===== config.mk =====
export PLATFORM = ihp-sg13g2
export DESIGN_NAME = argmax_layer_flat
export DESIGN_NICKNAME = d
export VERILOG_FILES = /design/src/rtl/nn_pkg.sv /design/src/rtl/argmax_layer_if.sv /design/src/rtl/argmax_layer.sv /design/src/flat_wrapper.sv
export SDC_FILE = /design/constraint.sdc
export NUM_CORES = 1
export LEC_CHECK = 0
export BUFFER_PORTS_ARGS = -buffer_cell sg13g2_buf_2
export CAP_MARGIN = 25
export CORE_MARGIN = 22
export CORE_UTILIZATION = 55
export CTS_BUF_LIST = sg13g2_buf_4 sg13g2_buf_8
export CTS_CLUSTER_DIAMETER = 100
export DETAILED_ROUTE_END_ITERATION = 8
export GPL_TIMING_DRIVEN = 0
export PLACE_DENSITY = 0.81
export SLEW_MARGIN = 15
export SYNTH_ARGS = -nofsm -noshare
export SYNTH_HDL_FRONTEND = slang
export SYNTH_SLANG_ARGS = --single-unit

===== constraint.sdc =====
create_clock -name clock -period 2.45 [get_ports clock]
set_input_delay 0.49 -clock clock [delete_from_list [all_inputs] [get_ports clock]]
set_output_delay 0.49 -clock clock [all_outputs]
set_load 0.02 [all_outputs]

===== src/rtl/nn_pkg.sv =====
// Types and helpers shared by the network layers.
package nn_pkg;

   typedef enum logic [1:0] {
      ActNone,
      ActRelu,
      ActSigmoid,
      ActTanh
   } activation_type;

   typedef enum logic [1:0] {
      StIdle,
      StScan,
      StDone
   } argmax_state_t;

   // Width able to address n items, never narrower than one bit.
   function automatic int unsigned index_width(input int unsigned n);
      return (n > 1) ? $clog2(n) : 1;
   endfunction

endpackage


===== src/rtl/argmax_layer_if.sv =====
// Vector-in / result-out bundle of the argmax readout stage.
interface argmax_layer_if
   import nn_pkg::*;
#(
   parameter int unsigned DATA_WIDTH = 32,
   parameter int unsigned NUM_INPUTS = 10
) ();

   localparam int unsigned INDEX_WIDTH = index_width(NUM_INPUTS);

   logic                                   inputs_ready;
   logic [NUM_INPUTS-1:0][DATA_WIDTH-1:0]  inputs;
   logic [INDEX_WIDTH-1:0]                 result_index;
   logic signed [DATA_WIDTH-1:0]           result_value;
   logic                                   result_ready;
   logic                                   busy;

   modport master (
      output inputs_ready, inputs,
      input  result_index, result_value, result_ready, busy
   );

   modport slave (
      input  inputs_ready, inputs,
      output result_index, result_value, result_ready, busy
   );

endinterface


===== src/rtl/argmax_layer.sv =====
// Sequential argmax: captures a vector, scans one element per cycle and
// pulses result_ready with the index/value of the largest signed element.
module argmax_layer
   import nn_pkg::*;
#(
   parameter int unsigned DATA_WIDTH = 32,
   parameter int unsigned NUM_INPUTS = 10
) (
   input  logic          clock,
   input  logic          reset,
   argmax_layer_if.slave bus
);

   localparam int unsigned INDEX_WIDTH = index_width(NUM_INPUTS);

   typedef logic [NUM_INPUTS-1:0][DATA_WIDTH-1:0] vec_t;

   argmax_state_t                state_q, state_d;
   vec_t                         buf_q, buf_d;
   logic [INDEX_WIDTH-1:0]       cnt_q, cnt_d;
   logic [INDEX_WIDTH-1:0]       idx_q, idx_d;
   logic signed [DATA_WIDTH-1:0] val_q, val_d;
   logic                         ready_q, busy_q;
   logic [DATA_WIDTH-1:0]        elem;

   // Element under comparison; index 0 is never scanned, it seeds the maximum.
   always_comb begin
      elem = '0;
      for (int i = 1; i < NUM_INPUTS; i++) begin
         if (cnt_q == INDEX_WIDTH'(i)) elem = buf_q[i];
      end
   end

   always_comb begin
      state_d = state_q;
      buf_d   = buf_q;
      cnt_d   = cnt_q;
      idx_d   = idx_q;
      val_d   = val_q;
      unique case (state_q)
         StIdle: begin
            if (bus.inputs_ready) begin
               buf_d   = bus.inputs;
               val_d   = bus.inputs[0];
               idx_d   = '0;
               cnt_d   = INDEX_WIDTH'(1);
               state_d = (NUM_INPUTS > 1) ? StScan : StDone;
            end
         end
         StScan: begin
            // Strictly greater only, so ties keep the lowest index.
            if ($signed(elem) > val_q) begin
               val_d = elem;
               idx_d = cnt_q;
            end
            cnt_d = cnt_q + INDEX_WIDTH'(1);
            if (cnt_q == INDEX_WIDTH'(NUM_INPUTS - 1)) state_d = StDone;
         end
         StDone:  state_d = StIdle;
         default: state_d = StIdle;
      endcase
   end

   always_ff @(posedge clock or negedge reset) begin
      if (!reset) begin
         state_q <= StIdle;
         buf_q   <= '0;
         cnt_q   <= '0;
         idx_q   <= '0;
         val_q   <= '0;
         ready_q <= 1'b0;
         busy_q  <= 1'b0;
      end else begin
         state_q <= state_d;
         buf_q   <= buf_d;
         cnt_q   <= cnt_d;
         idx_q   <= idx_d;
         val_q   <= val_d;
         ready_q <= (state_d == StDone);
         busy_q  <= (state_d != StIdle);
      end
   end

   assign bus.result_index = idx_q;
   assign bus.result_value = val_q;
   assign bus.result_ready = ready_q;
   assign bus.busy         = busy_q;

endmodule


===== src/flat_wrapper.sv =====
// flat-port wrapper written by rule: the top's interface ports become plain ports
module argmax_layer_flat import nn_pkg::*;
#(
   parameter int unsigned DATA_WIDTH = 32,
   parameter int unsigned NUM_INPUTS = 10
)
  (clock, reset, bus_inputs_ready, bus_inputs, bus_result_index, bus_result_value, bus_result_ready, bus_busy);
  argmax_layer_if #(.DATA_WIDTH(DATA_WIDTH), .NUM_INPUTS(NUM_INPUTS)) bus_i ();
  input  logic clock;
  input  logic reset;
  input wire logic [$bits(bus_i.inputs_ready)-1:0] bus_inputs_ready;
  input wire logic [$bits(bus_i.inputs)-1:0] bus_inputs;
  output wire logic [$bits(bus_i.result_index)-1:0] bus_result_index;
  output wire logic [$bits(bus_i.result_value)-1:0] bus_result_value;
  output wire logic [$bits(bus_i.result_ready)-1:0] bus_result_ready;
  output wire logic [$bits(bus_i.busy)-1:0] bus_busy;
  assign bus_i.inputs_ready = bus_inputs_ready;
  assign bus_i.inputs = bus_inputs;
  assign bus_result_index = bus_i.result_index;
  assign bus_result_value = bus_i.result_value;
  assign bus_result_ready = bus_i.result_ready;
  assign bus_busy = bus_i.busy;
  argmax_layer #(.DATA_WIDTH(DATA_WIDTH), .NUM_INPUTS(NUM_INPUTS)) u_core (.clock(clock), .reset(reset), .bus(bus_i));
endmodule

==> results of run 1 <==
state kept, by name, indices dropped and copies added (netlist names):
signal                   count
u_core.bus.result_value     32
u_core.bus.busy              1
u_core.buf_q               288
u_core.cnt_q                 4
u_core.bus.result_ready      1
u_core.state_q               1
u_core.bus.result_index      4
worst max-delay path, cell delays in order (launching register included):
cell and delay (ns):
dfrbpq_1 0.19, buf_8 0.08, buf_4 0.12, buf_8 0.09
buf_8 0.08, or2_1 0.07, buf_1 0.19, a21oi_1 0.07
a221oi_1 0.13, nor2b_2 0.25, xor2_1 0.17, nand4_1 0.17
or4_1 0.28, nor4_2 0.22, nor2_2 0.09, a221oi_1 0.21
buf_8 0.15, buf_16 0.08, buf_16 0.07, mux2_1 0.15
power by group:
part           switching, mW  internal (mW)
Clock                   1.43           1.72
Combinational           6.44           7.43
Sequential              1.15           11.1
placed cells by master, fill, tap and decap left out, types with 10 or more instances in the layout:
cell type | netlist | routed
nand3b_1 | 24 | 24
buf_2 | 25 | 393
nand4_1 | 15 | 15
a21o_1 | 10 | 10
buf_1 | 51 | 252
dfrbpq_1 | 331 | 330
nor2_1 | 44 | 37
nand3_1 | 112 | 112
and2_1 | 16 | 16
a21oi_1 | 39 | 36
xor2_1 | 11 | 11
buf_8 | 12 | 89
o21ai_1 | 63 | 63
nand2_1 | 57 | 57
a221oi_1 | 13 | 13
buf_16 | 4 | 17
inv_1 | 24 | 22
xnor2_1 | 14 | 14
a22oi_1 | 38 | 38
mux2_1 | 387 | 387
nand2b_1 | 12 | 12
nor2b_1 | 22 | 20
nor2_2 | 3 | 10
buf_4 | 14 | 36
routing by layer:
metal / track usage (%) / wire length, um
Metal5: 0.0623 / 424
Metal4: 2.73 / 9630
Metal3: 27.0 / 46100
Metal2: 36.5 / 43500
path summary, 6_finish.rpt:
path	startpoint	to	slack, ns
min in group asynchronous	reset	u_core.buf_q[61]$_DFFE_PN0P_	0.79
max reg2reg	u_core.cnt_q[1]$_DFFE_PN0P_	u_core.bus.result_value[18]$_DFFE_PN0P_	-0.54
min	u_core.buf_q[66]$_DFFE_PN0P_	u_core.buf_q[66]$_DFFE_PN0P_	0.32
min reg2reg	u_core.buf_q[66]$_DFFE_PN0P_	u_core.buf_q[66]$_DFFE_PN0P_	0.32
max	u_core.cnt_q[1]$_DFFE_PN0P_	u_core.bus.result_value[18]$_DFFE_PN0P_	-0.54
max in group asynchronous	reset	u_core.buf_q[304]$_DFFE_PN0P_	0.92
per-stage QoR:
step | instances | hold WS, ns | setup TNS [ns] | cell area, um^2 | power [mW]
3_3_place_gp | 1767 | 0.307 | -695.22 | 33500 | 22.8
5_1_grt | 2089 | 0.321 | -20.93 | 37900 | 30.2
3_5_place_dp | 1913 | 0.310 | -46.61 | 34500 | 23.6
6_report | 2089 | 0.319 | -17.97 | 37900 | 29.3
4_1_cts | 2070 | 0.319 | -12.36 | 37500 | 28.1
2_1_floorplan | 1407 | 0.281 | 0 | 30200 | 19.8
Yosys cell counts (all sizes together):
library cell,instances,area share (%)
nand3b,24,1.0
xor2,11,0.53
mux4,2,0.25
or3,3,0.13
and4,9,0.43
nor2,47,1.2
dfrbpq,331,54
inv,24,0.43
o21ai,63,1.9
nor3,12,0.41
or4,6,0.29
and3,9,0.38
or2,9,0.27
nand3,112,3.4
a221oi,13,0.62
nand2,57,1.4
nor4,11,0.50
nor2b,26,0.83
nand4,15,0.54
a21oi,40,1.2
a22oi,38,1.4
xnor2,14,0.67
and2,16,0.48
buf,106,4.2
a21o,10,0.42
nand2b,12,0.36
mux2,387,23
logic make-up after synthesis:
| logic type | share of synthesized area [%] |
|---|---|
| compound gates | 5.52 |
| xor+xnor | 1.20 |
| buf+inv | 4.62 |
| flops | 53.7 |
| mux | 23.5 |
| simple gates | 11.5 |
cell type report:
class / instances / area [um^2]
Timing Repair Buffer: 627 / 6060
Clock buffer: 57 / 1340
Fill cell: 2237 / 16100
Buffer: 103 / 1380
Inverter: 24 / 138
Multi-Input combinational cell: 946 / 12700
Clock inverter: 1 / 10.9
Sequential cell: 331 / 16200
what timing repair did:
item / 4_1_cts / 5_1_grt
hold endpoints to repair: 0 / 0
endpoints found under the setup margin: 36 / 36
pin swaps: 44 / 31
gates resized for setup: 147 / 22
setup buffers: 101 / 27
==> results.tsv, run 1 <==
metric	value	unit
first-pass GRT wire length	135000	um
post-layout util	70.2	%
drt pass-1 iters	5	
initial antenna violation count	0	
core area	0.0540	mm^2
WL/cell	47.7	um
max cap viols	0	
WP data arrival	3.17	ns
die outline height	278	um
die area	0.0775	mm^2
critical setup path kind	reg2reg	
CTS Buf Count	51	
DR iter-0 viols	1320	
Slew @ Worst Pin	0.486	ns
area delta synth->final	25.4	%
ANT cells	0	
GR Overflow Total	0	
clk buf depth	3	
setup repair after global routing missed its margin	true	
post-route ant nets	0	
R2R depth	19	
TAP cells	0	
worst-skew pair later-pin latency	0.31	ns
synthesis-stage register bit count	331	
min cycle time layout	2.99	ns
period utilization	122	%
DPL Wire Length	78700	um
final worst slack	-0.542	ns
Warnings, synthesis	1	
Via Count	14979	
pwr/cell area	773	mW/mm^2
H-tree depth	3	
final WL	99600	um
VDD IR-drop max	0.0119	V
IO buf count	360	
IO Pins	361	
Hold Crit Class	reg2reg	
final hold vios	0	
LEAKAGE	1340	nW
clock skew	0.0111	ns
Post-Syn Nets	1730	
Max Fclk	334	MHz
Vias/cell	7.17	
Startpoint Class	flip-flop	
Slew Limit Fails	0	
Mapped Area	0.0302	mm^2
TritonCTS clock tree	built	
die width	278	um
Cell Rows	61	
CTS sink count	331	
drt drc	0	
fin nets	2407	
hold_buf cts	0	
vias in the first global route	14853	
CTS Root Cell	buf_8	
ratio of cells with drive above 1 in the final layout	27.5	%
WHS Path Cells	1	
CP Data Required Time	2.63	ns
initial core utilization	56.0	%
GRT Total Usage	16.3	%
largest net degree at the start of global routing	11	
Syn Area/Cell	21.5	um^2
Worst Setup End Kind	flip-flop	
clk slew on worst S/H paths	0.03	ns
Crit Path Max Fanout	8	
max-fanout violation count	0	
DP Worst Slack	-1.44	ns
worst rel slew slack	80.6	%
Synth Instances	1407	
synth unique cells	36	
post-synthesis sequential area ratio	53.7	%
setup violators final	36	
routability cong.	0.593	
violated checks	negative setup slack	
outcome	finished with violations	
(Power assumes the default switching activity.)
==> run 2: changes to the inputs <==
--- a/config.mk
+++ b/config.mk
@@ -5,15 +5,16 @@
 export SDC_FILE = /design/constraint.sdc
 export NUM_CORES = 1
 export LEC_CHECK = 0
+export ABC_AREA = 1
 export BUFFER_PORTS_ARGS = -buffer_cell sg13g2_buf_2
 export CAP_MARGIN = 25
 export CORE_MARGIN = 22
-export CORE_UTILIZATION = 55
+export CORE_UTILIZATION = 56
 export CTS_BUF_LIST = sg13g2_buf_4 sg13g2_buf_8
 export CTS_CLUSTER_DIAMETER = 100
 export DETAILED_ROUTE_END_ITERATION = 8
 export GPL_TIMING_DRIVEN = 0
-export PLACE_DENSITY = 0.81
+export PLACE_DENSITY = 0.83
 export SLEW_MARGIN = 15
 export SYNTH_ARGS = -nofsm -noshare
 export SYNTH_HDL_FRONTEND = slang
==> run 2 against run 1 <==
The flow still finishes with violations (negative setup slack). Combinational power is 14% lower. Register-to-register slack better by 0.21 ns. Final cell count is 1.7% lower. Non-clock buffer count shrank 64. Synthesized area is 4.5% lower. Critical path depth rose by 7. Synthesized cell count decreased by 0.14%. Via count decreased by 6.3%. Total power decreased by 7.9%. Count of clock-buffer cells in the layout unchanged. First-iteration DRC count fell by 9.6%. Die area is 5.2% lower. Critical endpoint is now u_core.bus.result_value[20]$_DFFE_PN0P_. Largest cell class unchanged. Largest power group is now registers.
==> results.tsv, run 2 <==
metric	value	unit
outcome	finished with violations	
violated checks	negative setup slack	
IO Pins	361	
synthesis-stage register bit count	331	
CTS Root Cell	buf_8	
CTS sink count	331	
Comb power frac	43.9	%
TAP cells	0	
worst reg2reg path endpoint	u_core.bus.result_value[20]$_DFFE_PN0P_	
clk buf depth	3	
die width	271	um
post-place instance area	0.0331	mm^2
min cycle time layout	2.78	ns
LEAKAGE	1220	nW
CTS Buf Count	51	
Worst Setup End Kind	flip-flop	
Synth Instances	1405	
post-route cell area	0.0362	mm^2
fin nets	2371	
drt pass-1 iters	6	
largest net degree at the start of global routing	9	
NetSw	8.20	mW
period utilization	113	%
PnR Total Power	27.0	mW
area delta synth->final	25.3	%
Post-Syn Nets	1728	
cell mode on critical path	buf_16	
CP Data Required Time	2.63	ns
vias in the first global route	14064	
max-fanout violation count	0	
GRT Total Usage	15.8	%
top-count cell post-synth	dfrbpq_1	
core area	0.0505	mm^2
Internal	18.8	mW
setup violators final	36	
Synth top area share	56.2	%
drt drc	0	
VDD IR-drop max	0.0304	V
die area	0.0735	mm^2
Cell Rows	59	
R2R depth	26	
IO buf count	360	
DR iter-0 viols	1193	
Vias/cell	6.84	
clock skew	0.0178	ns
critical setup path kind	reg2reg	
CP max-delay cell	dfrbpq_1	
R2R Setup Slk	-0.33	ns
clk slew on worst S/H paths	0.04	ns
final non-filler cell total	2053	
Critical Path Sink	u_core.bus.result_value[20]$_DFFE_PN0P_	
most common cell after layout, fill and taps aside	buf_2	
most flop-heavy register	u_core.buf_q	
Via Count	14041	
ANT cells	0	
ratio of cells with drive above 1 in the final layout	30.0	%
max cap viols	0	
routability cong.	0.595	
max reg flops	288	
worst rel slew slack	80.2	%
slowest stage delay, CP	0.19	ns
initial core utilization	57.1	%
Crit Path Max Fanout	8	
WL/cell	44.3	um
synth unique cells	32	
H-tree depth	3	
final hold vios	0	
WP data arrival	2.96	ns
die outline height	271	um
ranking of synthesized cells by area	dfrbpq_1, mux2_1, nand2_1, nand2_2, nand3_1	
initial antenna violation count	0	
Fill cells	2113	
clock power share	11.7	%
post-synthesis sequential area ratio	56.2	%
first-pass GRT wire length	124000	um
Net Sw Frac	30.4	%
Syn Area/Cell	20.5	um^2
Synth Flop Type	dfrbpq_1	
dpl cells	1899	
GR Overflow Total	0	
setup repair after global routing missed its margin	true	
post-route ant nets	0	
most frequent cells in the layout	buf_2, dfrbpq_1, mux2_1, buf_1, nand2_1	
crit path from	u_core.cnt_q[0]$_DFFE_PN0P_	
WHS Path Cells	1	
Mapped Area	0.0289	mm^2
Warnings, synthesis	1	
TritonCTS clock tree	built	
Hold Crit Class	reg2reg	
pwr/cell area	746	mW/mm^2
final worst slack	-0.328	ns
Slew Limit Fails	0	
top cells by count, synth	dfrbpq_1, mux2_1, nand2_1	
final WL	90900	um
worst-skew pair later-pin latency	0.31	ns
DPL Wire Length	71500	um
leading area contributor after synthesis	dfrbpq_1	
Startpoint Class	flip-flop	
sequential power share	44.4	%
FF-to-FF Start	u_core.cnt_q[0]$_DFFE_PN0P_	
Max Fclk	360	MHz
Slew @ Worst Pin	0.496	ns
## run 2: worst min path at each step
stage / start / end
after global placement: u_core.state_q[0]$_DFF_PN0_ / u_core.state_q[0]$_DFF_PN0_
after floorplan: u_core.state_q[0]$_DFF_PN0_ / u_core.state_q[0]$_DFF_PN0_
after global routing: u_core.state_q[0]$_DFF_PN0_ / u_core.state_q[0]$_DFF_PN0_
after CTS: u_core.state_q[0]$_DFF_PN0_ / u_core.state_q[0]$_DFF_PN0_
final: u_core.state_q[0]$_DFF_PN0_ / u_core.state_q[0]$_DFF_PN0_
after detailed placement: u_core.state_q[0]$_DFF_PN0_ / u_core.state_q[0]$_DFF_PN0_
## run 2: metal layers
| layer | vias to the layer above | part of all wire [%] | track usage, % | wire length, um |
|---|---|---|---|---|
| Metal1 | 6449 | - | - | - |
| Metal5 | - | 0.19 | 0.0610 | 177 |
| Metal3 | 728 | 46 | 25.6 | 41400 |
| Metal2 | 6848 | 48 | 37.9 | 43300 |
| Metal4 | 16 | 6.6 | 0.975 | 6010 |
## run 2: critical path, delay by kind of cell, from the launching register on
family          cells  cell delay (ns)
simple gates       12             1.18
buf+inv            12             1.06
compound gates      2             0.23
flops               1             0.19
## run 2: through the flow
stage	setup WS, ns	utilization (%)	TNS, ns	hold slack, ns
floorplan	0.428	-	0	0.255
global placement	-2.19	63.6	-699.78	0.267
detailed placement	-2.02	65.5	-67.64	0.274
CTS	-0.230	71.3	-7.37	0.284
global route	-0.533	71.6	-16.92	0.300
finish	-0.328	71.6	-11.00	0.283
## run 2: logic make-up (layout without fill, tap and decap cells)
group           count (synthesis)  count (layout)  share of synthesized area, %
compound gates                145             145                          5.44
xor+xnor                        4               4                         0.201
buf+inv                       152             800                          5.29
flops                         331             331                          56.2
mux                           288             288                          18.1
simple gates                  485             485                          14.8
## run 2: what timing repair did
| item | 4_1_cts | 5_1_grt |
|---|---|---|
| hold buffers | 0 | 0 |
| endpoints found under the setup margin | 36 | 36 |
| gates resized for setup | 122 | 8 |
| pin swaps | 44 | 12 |
| setup buffers | 82 | 23 |
## run 2: area by class of cell
type	instances	area, um^2	area share [%]
clock buffer	57	1340	3.72
buffer	72	1060	2.93
multi-input combinational	922	11200	31.0
inverter	76	492	1.36
timing repair buffer	594	5810	16.1
clock inverter	1	10.9	0.0301
sequential	331	16200	44.9
## run 2: power groups by stage
| stage | Sequential (mW) | Clock [mW] | Combinational (mW) |
|---|---|---|---|
| floorplan | 11.8 | 0 | 6.62 |
| global placement | 12.0 | 0 | 8.91 |
| detailed placement | 12.0 | 0 | 9.68 |
| CTS | 11.9 | 3.09 | 11.4 |
| global route | 12.1 | 3.28 | 12.5 |
| finish | 12.0 | 3.15 | 11.9 |
